--- src/rtl/rand_word_packer_if.sv ---
// Bit-in / word-out bus of rand_word_packer.
//   randBit, CSReq : sampler side (raw bit plus "bit stable" strobe)
//   randWord, randValid, randReady : word handshake toward readout
//   fillLevel, overflow, dropCnt   : FIFO status
// master = sampler/readout side, slave = packer side.
interface rand_word_packer_if #(
  parameter int WORD_W     = 8,
  parameter int FIFO_DEPTH = 4,
  parameter int DROP_CNT_W = 16
);
  localparam int LVL_W = $clog2(FIFO_DEPTH) + 1;

  logic                  randBit;
  logic                  CSReq;
  logic [WORD_W-1:0]     randWord;
  logic                  randValid;
  logic                  randReady;
  logic [LVL_W-1:0]      fillLevel;
  logic                  overflow;
  logic [DROP_CNT_W-1:0] dropCnt;

  modport master (
    output randBit, CSReq, randReady,
    input  randWord, randValid, fillLevel, overflow, dropCnt
  );

  modport slave (
    input  randBit, CSReq, randReady,
    output randWord, randValid, fillLevel, overflow, dropCnt
  );
endinterface

--- src/rtl/rand_word_packer.sv ---
// rand_word_packer: packs sampled random bits MSB-first into WORD_W-bit words,
// queues them in a FIFO_DEPTH-entry FIFO and presents the head word on a
// valid/ready handshake. Words arriving while the FIFO is full (and not being
// popped that cycle) are dropped, counted in a saturating counter and flagged.
// Ports:
//   clk  : system clock
//   rst  : synchronous, active-high reset
//   bus  : rand_word_packer_if.slave (randBit/CSReq in, word handshake out,
//          fillLevel/overflow/dropCnt status out)
// Optional feature: define VON_NEUMANN_EN to place a von Neumann debiaser
// ahead of the shifter (pairs 01 -> 0, 10 -> 1, 00/11 discarded).
module rand_word_packer #(
  parameter int WORD_W     = 8,
  parameter int FIFO_DEPTH = 4,
  parameter int DROP_CNT_W = 16
) (
  input logic             clk,
  input logic             rst,
  rand_word_packer_if.slave bus
);
  localparam int AW = $clog2(FIFO_DEPTH);
  localparam int LW = AW + 1;
  localparam int CW = $clog2(WORD_W);
  localparam logic [CW-1:0] LAST_BIT = CW'(WORD_W - 1);
  localparam logic [LW-1:0] FULL_LVL = LW'(FIFO_DEPTH);

  logic [WORD_W-2:0] shift_reg;
  logic [CW-1:0]     bit_cnt;
  logic [WORD_W-1:0] mem [FIFO_DEPTH];
  logic [AW-1:0]     wr_ptr, rd_ptr;
  logic [LW-1:0]     level;
  logic              ovf;
  logic [DROP_CNT_W-1:0] drop_cnt;

  logic              acc_vld, acc_bit;
  logic [WORD_W-1:0] word_in;
  logic              push, pop, full, do_push, drop;

  // ---------------- accepted-bit source ----------------
`ifdef VON_NEUMANN_EN
  logic pair_second;  // 0: next CSReq is first of a pair
  logic pair_bit;

  // Second bit of a differing pair yields the first bit (01 -> 0, 10 -> 1).
  assign acc_vld = bus.CSReq && pair_second && (bus.randBit != pair_bit);
  assign acc_bit = pair_bit;

  always_ff @(posedge clk) begin
    if (rst) begin
      pair_second <= 1'b0;
      pair_bit    <= 1'b0;
    end else if (bus.CSReq) begin
      pair_second <= ~pair_second;
      if (!pair_second) pair_bit <= bus.randBit;
    end
  end
`else
  assign acc_vld = bus.CSReq;
  assign acc_bit = bus.randBit;
`endif

  // ---------------- packing / FIFO control ----------------
  assign word_in = {shift_reg, acc_bit};
  assign push    = acc_vld && (bit_cnt == LAST_BIT);
  assign pop     = bus.randValid && bus.randReady;
  assign full    = (level == FULL_LVL);
  // A pop in the same cycle frees a slot, so a full FIFO still takes the push.
  assign do_push = push && (!full || pop) && !rst;
  assign drop    = push && full && !pop;

  always_ff @(posedge clk) begin
    if (rst) begin
      shift_reg <= '0;
      bit_cnt   <= '0;
      wr_ptr    <= '0;
      rd_ptr    <= '0;
      level     <= '0;
      ovf       <= 1'b0;
      drop_cnt  <= '0;
    end else begin
      if (acc_vld) begin
        shift_reg <= word_in[WORD_W-2:0];
        bit_cnt   <= (bit_cnt == LAST_BIT) ? '0 : bit_cnt + CW'(1);
      end
      if (do_push) wr_ptr <= wr_ptr + AW'(1);
      if (pop)     rd_ptr <= rd_ptr + AW'(1);
      case ({do_push, pop})
        2'b10:   level <= level + LW'(1);
        2'b01:   level <= level - LW'(1);
        default: level <= level;
      endcase
      if (drop) begin
        ovf <= 1'b1;
        if (drop_cnt != '1) drop_cnt <= drop_cnt + DROP_CNT_W'(1);
      end
    end
  end

  // Storage carries no reset; the output mux hides stale contents when empty.
  always_ff @(posedge clk) begin
    if (do_push) mem[wr_ptr] <= word_in;
  end

  assign bus.randValid = (level != '0);
  assign bus.randWord  = bus.randValid ? mem[rd_ptr] : '0;
  assign bus.fillLevel = level;
  assign bus.overflow  = ovf;
  assign bus.dropCnt   = drop_cnt;
endmodule

--- src/flat_wrapper.sv ---
// flat-port wrapper written by rule: the top's interface ports become plain ports
module rand_word_packer_flat 
#(
  parameter int WORD_W     = 8,
  parameter int FIFO_DEPTH = 4,
  parameter int DROP_CNT_W = 16
)
  (clk, rst, bus_randBit, bus_CSReq, bus_randReady, bus_randWord, bus_randValid, bus_fillLevel, bus_overflow, bus_dropCnt);
  rand_word_packer_if #(.WORD_W(WORD_W), .FIFO_DEPTH(FIFO_DEPTH), .DROP_CNT_W(DROP_CNT_W)) bus_i ();
  input logic clk;
  input logic rst;
  input wire logic [$bits(bus_i.randBit)-1:0] bus_randBit;
  input wire logic [$bits(bus_i.CSReq)-1:0] bus_CSReq;
  input wire logic [$bits(bus_i.randReady)-1:0] bus_randReady;
  output wire logic [$bits(bus_i.randWord)-1:0] bus_randWord;
  output wire logic [$bits(bus_i.randValid)-1:0] bus_randValid;
  output wire logic [$bits(bus_i.fillLevel)-1:0] bus_fillLevel;
  output wire logic [$bits(bus_i.overflow)-1:0] bus_overflow;
  output wire logic [$bits(bus_i.dropCnt)-1:0] bus_dropCnt;
  assign bus_i.randBit = bus_randBit;
  assign bus_i.CSReq = bus_CSReq;
  assign bus_i.randReady = bus_randReady;
  assign bus_randWord = bus_i.randWord;
  assign bus_randValid = bus_i.randValid;
  assign bus_fillLevel = bus_i.fillLevel;
  assign bus_overflow = bus_i.overflow;
  assign bus_dropCnt = bus_i.dropCnt;
  rand_word_packer #(.WORD_W(WORD_W), .FIFO_DEPTH(FIFO_DEPTH), .DROP_CNT_W(DROP_CNT_W)) u_core (.clk(clk), .rst(rst), .bus(bus_i));
endmodule
--- config.mk ---
export PLATFORM = asap7
export DESIGN_NAME = rand_word_packer_flat
export DESIGN_NICKNAME = d
export VERILOG_FILES = /design/src/rtl/rand_word_packer_if.sv /design/src/rtl/rand_word_packer.sv /design/src/flat_wrapper.sv
export SDC_FILE = /design/constraint.sdc
export NUM_CORES = 1
export LEC_CHECK = 0
export ABC_AREA = 1
export BUFFER_PORTS_ARGS = -buffer_cell BUFx4_ASAP7_75t_R
export CAP_MARGIN = 20
export CORE_ASPECT_RATIO = 1.75
export CORE_UTILIZATION = 60
export CORNER = BC
export CTS_CLUSTER_DIAMETER = 50
export CTS_CLUSTER_SIZE = 8
export DETAILED_ROUTE_END_ITERATION = 10
export PLACE_DENSITY = 0.82
export SLEW_MARGIN = 40
export SYNTH_ARGS = -nofsm -noshare
export SYNTH_HDL_FRONTEND = slang
export SYNTH_SLANG_ARGS = --single-unit
--- constraint.sdc ---
# times in ps, capacitances in fF
create_clock -name clk -period 270 [get_ports clk]
set_clock_uncertainty 15 [all_clocks]
set_input_delay 40.5 -clock clk [delete_from_list [all_inputs] [get_ports clk]]
set_output_delay 40.5 -clock clk [all_outputs]
set_load 1 [all_outputs]
==> results of run 1 <==
-- layer usage --
layer / up-vias / wire (um) / GRT usage (%)
M5: 0 / 24 / 3.254
M3: 96 / 460 / 19.91
M2: 1670 / 268 / 14.10
M4: 32 / 43 / 2.669
M6: 0 / 0 / 0
M7: - / 0 / 0
M1: 1331 / - / -
-- cell families (layout without fill, tap and decap cells) --
kind of cell / count (synthesis) / in the layout / synth area share [%]
AND/OR/NAND/NOR: 128 / 128 / 24.50
AO/OA/AOI/OAI: 123 / 123 / 24.35
flip-flops: 68 / 68 / 39.52
buffers and inverters: 67 / 106 / 8.747
XOR/XNOR: 9 / 9 / 2.877
-- area by class of cell --
type | instances | area [um2] | share of cell area, %
Tap cell | 88 | 2.566 | 4.493
Sequential cell | 68 | 19.83 | 34.72
Clock buffer | 12 | 2.027 | 3.549
Timing Repair Buffer | 42 | 4.126 | 7.225
Clock inverter | 4 | 0.3937 | 0.6893
Multi-Input combinational cell | 260 | 25.95 | 45.44
Inverter | 48 | 2.216 | 3.881
-- worst max-delay path, stage by stage (launching register included) --
cell and delay (ps):
DFFHQNx1 52, NAND2x2 21, NOR2x1 39, AOI21x1 20, BUFx4 22
-- stage by stage --
stage / util, % / hold slack [ps] / cell area [um2] / std cells
5_1_grt: 70.10 / 9.274 / 57.11 / 522
6_report: 70.10 / 11.57 / 57.11 / 522
4_1_cts: 70.01 / 0.04613 / 57.04 / 521
3_5_place_dp: 66.95 / 25.11 / 54.54 / 504
2_1_floorplan: - / 22.65 / 50.17 / 395
3_3_place_gp: 66.95 / 24.08 / 54.54 / 504
-- path summary, 6_finish.rpt --
kind / startpoint / endpoint / slack [ps] / depth (start not counted)
setup / recovery: u_core.bus.fillLevel[1] / bus_randWord[5] / 7 / 4
hold / removal: bus_randBit / u_core.mem[0][0] / 12 / 3
setup reg to reg: u_core.bus.dropCnt[0] / u_core.bus.dropCnt[9] / 46 / 7
hold reg to reg: u_core.bus.dropCnt[15] / u_core.bus.dropCnt[15] / 25 / 1
-- power by group through the flow --
stage	registers (uW)	logic (uW)	clock network (uW)
floorplan	414	107	0
global placement	415	158	0
detailed placement	415	159	0
CTS	401	160	372
global route	400	167	384
finish	400	159	372
-- repair_timing --
| action | CTS | global route |
|---|---|---|
| endpoints found under the hold margin | 4 | 5 |
| endpoints found under the setup margin | 0 | 0 |
| hold buffers | 1 | 1 |
| resized for setup | 0 | 0 |
-- cells in the final DEF (no fill, tap or decap) --
master / Yosys / final
DFFHQNx1: 68 / 68
AO21x1: 63 / 63
NOR2x1: 56 / 56
BUFx4: 0 / 42
INVx1: 41 / 41
NAND2x1: 38 / 38
AOI21x1: 28 / 28
OA21x2: 19 / 19
AND3x1: 13 / 13
OAI21x1: 12 / 12
XOR2x2: 8 / 8
BUFx3: 1 / 7
INVx2: 6 / 6
NOR2x2: 6 / 6
NAND2x2: 4 / 4
AND2x2: 3 / 3
NAND3x1: 3 / 3
INVx3: 1 / 2
OR2x2: 2 / 2
INVx5: 0 / 2
BUFx24: 0 / 2
BUFx2: 7 / 2
NAND3x2: 1 / 1
AO21x2: 1 / 1
OR4x1: 1 / 1
NOR3x1: 1 / 1
XNOR2x2: 1 / 1
BUFx12: 0 / 1
INVx6: 0 / 1
==> reports/summary.txt, run 1 <==
Worst-Margin Slew -> 109.5 ps
Distinct cells, synth -> 26
FF+latch count, synth -> 68
setup ws final -> 7.119 ps
post-synthesis sequential area ratio -> 39.52%
CTS max path bufs -> 2
Congestion Overflow GR -> 0
antenna diode count -> 0
layout cell share with drive strength beyond 1 -> 25.35%
effective utilization at floorplan -> 61.58%
Num CTS Buffers -> 9
# IOs -> 34
Mapped Area -> 50.17 um2
Power Density -> 16290 nW/um2
die area -> 125.6 um2
Net Sw Power -> 246.9 uW
setup repair bufs after CTS -> 0
fmax -> 3804 MHz
largest cells by area after synthesis -> DFFHQNx1 (40%), AO21x1 (11%), NOR2x1 (9.8%), NAND2x1 (6.6%), AOI21x1 (6.5%)
max_slew headroom -> 65.77%
Port Buf Inserts -> 33
CP Max Fanout -> 9
vias -> 3129
Slew Limit Fails -> 0
Max VDD drop -> 5.533 mV
total chip power -> 930.6 uW
post-DR vias/cell -> 5.994
Filler cells -> 446
residual DRC count -> 0
CTS clk-pin slew, worst paths -> 18 ps
count leader, synth -> DFFHQNx1
crit path kind -> flip-flop to output port
period utilisation layout -> 97.36%
worst slack at placement -> 41.68 ps
Pre-Repair DR Iteration Count -> 2
Clock Latency Late Sink -> 47 ps
CTS tree -> built
crit path time final -> 262.9 ps
Leak -> 0.03613 uW
TritonCTS Sinks -> 68
number of flip-flops in the largest register -> 32
final hold viol count -> 0
combinational share of power -> 17.1%
pin count of the biggest net entering global routing -> 22
Clock power frac -> 39.9%
Final setup viols -> 0
Synth top area share -> 39.52%
Seq pwr share -> 43.0%
Max Cap Viol -> 0
ys async rst share -> 0%
CP required -> 215 ps
htree depth -> 3
RSZ-0062 raised after global routing -> no
Setup TNS -> 0 ps
yosys synthesis warning count -> 1
core area -> 81.47 um2
first-pass GRT wire length -> 1.327 mm
Synth Flop Type -> DFFHQNx1
DP HPWL -> 598.1 um
num rows -> 44
worst hold path class -> input port to flip-flop
status -> finished clean
most frequent cells after synthesis -> DFFHQNx1 (68), AO21x1 (63), NOR2x1 (56)
switching part of the total -> 26.53%
Net Count, Synth -> 400
Routed WL -> 797 um
cell count after synthesis -> 395
vias in the first global route -> 3134
Die H -> 14.10 um
P_int -> 683.6 uW
root buf cell -> BUFx4
Area growth, synth to finish -> 13.83%
drt wl/cell -> 1.527 um
post-synth top area cell -> DFFHQNx1
Initial DRC Count -> 69
Routed Antenna Nets -> 0
Die W -> 8.912 um
GRT Util Overall -> 8.336%
CP Capture Type -> output port
Avg Cell Area, Syn -> 0.1270 um2
crit start category -> flip-flop
WP data arrival -> 207 ps
final net count -> 434
RePlAce Congestion -> 0.5388
No activity file was read; power rests on OpenSTA's default activity.
==> run 2, diff against run 1 <==
--- a/config.mk
+++ b/config.mk
@@ -9,12 +9,13 @@
 export BUFFER_PORTS_ARGS = -buffer_cell BUFx4_ASAP7_75t_R
 export CAP_MARGIN = 20
 export CORE_ASPECT_RATIO = 1.75
-export CORE_UTILIZATION = 60
+export CORE_UTILIZATION = 61
 export CORNER = BC
+export CTS_BUF_LIST = BUFx8_ASAP7_75t_R
 export CTS_CLUSTER_DIAMETER = 50
 export CTS_CLUSTER_SIZE = 8
 export DETAILED_ROUTE_END_ITERATION = 10
-export PLACE_DENSITY = 0.82
+export PLACE_DENSITY = 0.83
 export SLEW_MARGIN = 40
 export SYNTH_ARGS = -nofsm -noshare
 export SYNTH_HDL_FRONTEND = slang
==> reports/summary.txt, run 2 (synthesis gave the netlist of run 1 again) <==
status -> finished clean
crit path time final -> 249.1 ps (-13.78 ps)
CP most frequent cell -> AO21x1
crit start category -> flip-flop
root buf cell -> BUFx8
Final setup viols -> 0 (unchanged)
CTS max path bufs -> 2 (unchanged)
CTS tree -> built
max_slew headroom -> 65.57% (-0.20 points)
# IOs -> 34 (unchanged)
DP HPWL -> 596.3 um (-0.30%)
Clock Latency Late Sink -> 40 ps (-8 ps)
RSZ-0062 raised after global routing -> no
crit path kind -> flip-flop to output port
CP required -> 215 ps (about the same)
Worst-Margin Slew -> 110.2 ps (+0.6449 ps)
Initial DRC Count -> 58 (-16%)
pin count of the biggest net entering global routing -> 22 (unchanged)
effective utilization at floorplan -> 62.07% (+0.49 points)
layout cell share with drive strength beyond 1 -> 24.54% (-0.81 points)
Congestion Overflow GR -> 0 (unchanged)
htree depth -> 3 (unchanged)
max incr delay on CP -> 39 ps (-13 ps)
area used by multi-input combinational logic -> 25.95 um2 (unchanged)
CP Max Fanout -> 16 (+7)
residual DRC count -> 0 (unchanged)
first-pass GRT wire length -> 1.349 mm (+1.7%)
antenna diode count -> 0 (unchanged)
drt wl/cell -> 1.492 um (-2.3%)
post-DR vias/cell -> 5.981 (-0.22%)
Die W -> 8.855 um (-0.64%)
Max Cap Viol -> 0 (unchanged)
TritonCTS Sinks -> 68 (unchanged)
crit-path cells -> INVx1 -> AO21x1 -> AO21x1 -> AOI21x1 -> BUFx4
die area -> 123.9 um2 (-1.3%)
Num CTS Buffers -> 9 (unchanged)
Max VDD drop -> 4.491 mV (-19%)
CTS clk-pin slew, worst paths -> 11 ps (-7 ps)
RePlAce Congestion -> 0.5292 (-1.8%)
WP data arrival -> 194 ps (-14 ps)
CP Capture Type -> output port
vias in the first global route -> 3241 (+3.4%)
number of flip-flops in the largest register -> 32 (unchanged)
Routed Antenna Nets -> 0 (unchanged)
Filler cells -> 454 (+1.8%)
M4 wire len -> 44 um (+2.3%)
period utilisation layout -> 92.26% (-5.1 points)
Routed WL -> 776 um (-2.6%)
Power Density -> 15490 nW/um2 (-5.0%)
commonest non-fill, non-tap cells in the layout -> DFFHQNx1 (68), AO21x1 (63), NOR2x1 (56)
Leak -> 0.03565 uW (-1.3%)
final net count -> 432 (-0.46%)
setup repair bufs after CTS -> 0 (unchanged)
vias -> 3110 (-0.61%)
Slew Limit Fails -> 0 (unchanged)
CTS resizes -> 0 (unchanged)
placed cells -> 504 (unchanged)
worst hold path class -> input port to flip-flop
most common cell after layout, fill and taps aside -> DFFHQNx1
final hold viol count -> 0 (unchanged)
GRT Util Overall -> 8.435% (+0.099 points)
core area -> 80.83 um2 (-0.79%)
Slowest-stage cell, CP -> DFFHQNx1
num rows -> 44 (unchanged)
CP Buf/Inv Count -> 2 (+1)
area occupied by registers -> 19.83 um2 (unchanged)
Finished Layout Cells -> 520 (-0.38%)
# hold bufs at CTS -> 0 (-1)
Die H -> 14.00 um (-0.71%)
Pre-Repair DR Iteration Count -> 4 (+2)
Area growth, synth to finish -> 12.96%
routed wl M3 -> 461 um (+0.22%)
Setup TNS -> 0 ps (unchanged)
CP delay by family, top -> buffers and inverters
Port Buf Inserts -> 33 (unchanged)
wl on M2 -> 249 um (-7.1%)
fmax -> 4014 MHz (+5.5%)
[run 2: changes by cell type in the layout (fill, tap and decap cells not counted), moves of 2 or more]
cell,change
BUFx2,-2
BUFx24,-2
BUFx4,-9
BUFx8,+10
INVx1,+2
INVx5,-2
[run 2: worst paths after layout]
path | from | endpoint | slack, ps | cells after the start
worst min register to register | u_core.bus.dropCnt[15] | u_core.bus.dropCnt[15] | 25 | 1
worst max register to register | u_core.bus.dropCnt[0] | u_core.bus.dropCnt[2] | 48 | 7
worst max-delay path | flip-flop | bus_randWord[7] | 21 | 5
worst min-delay path | bus_randBit | u_core.mem[1][0] | 9 | 2
[run 2: metal layers]
layer | part of all wire, % | vias to the layer above | GRT usage, %
M7 | 0 | - | 0
M6 | 0 | 0 | 0
M5 | 2.7 | 0 | 2.998
M4 | 5.7 | 22 | 2.514
M3 | 59 | 102 | 20.69
M2 | 32 | 1659 | 13.96
M1 | - | 1327 | -
[run 2: layout make-up]
class	count	area share, %
Clock buffer	10	3.087
Clock inverter	6	0.6689
Inverter	48	3.910
Multi-Input combinational cell	260	45.79
Sequential cell	68	34.99
Tap cell	88	4.528
Timing Repair Buffer	40	7.023
[run 2: per-stage QoR]
stage / utilization [%] / total power [uW] / area [um2] / setup WS, ps / hold WS (ps)
6_report: 70.11 / 877.7 / 56.67 / 20.90 / 8.887
5_1_grt: 70.11 / 901.4 / 56.67 / 10.57 / 7.389
4_1_cts: 70.11 / 883.4 / 56.67 / 20.36 / 8.038
3_5_place_dp: 67.48 / 573.3 / 54.54 / 41.63 / 24.79
3_3_place_gp: 67.48 / 571.9 / 54.54 / 46.19 / 23.95
2_1_floorplan: - / 521.1 / 50.17 / 64.14 / 22.65
[run 2: where the power goes]
| part | switching, uW | leakage (uW) | internal [uW] |
|---|---|---|---|
| clock network | 143 | 0.00175 | 175 |
| logic | 79.9 | 0.0240 | 76.4 |
| registers | 7.49 | 0.00986 | 396 |
| total | 230 | 0.0357 | 647 |
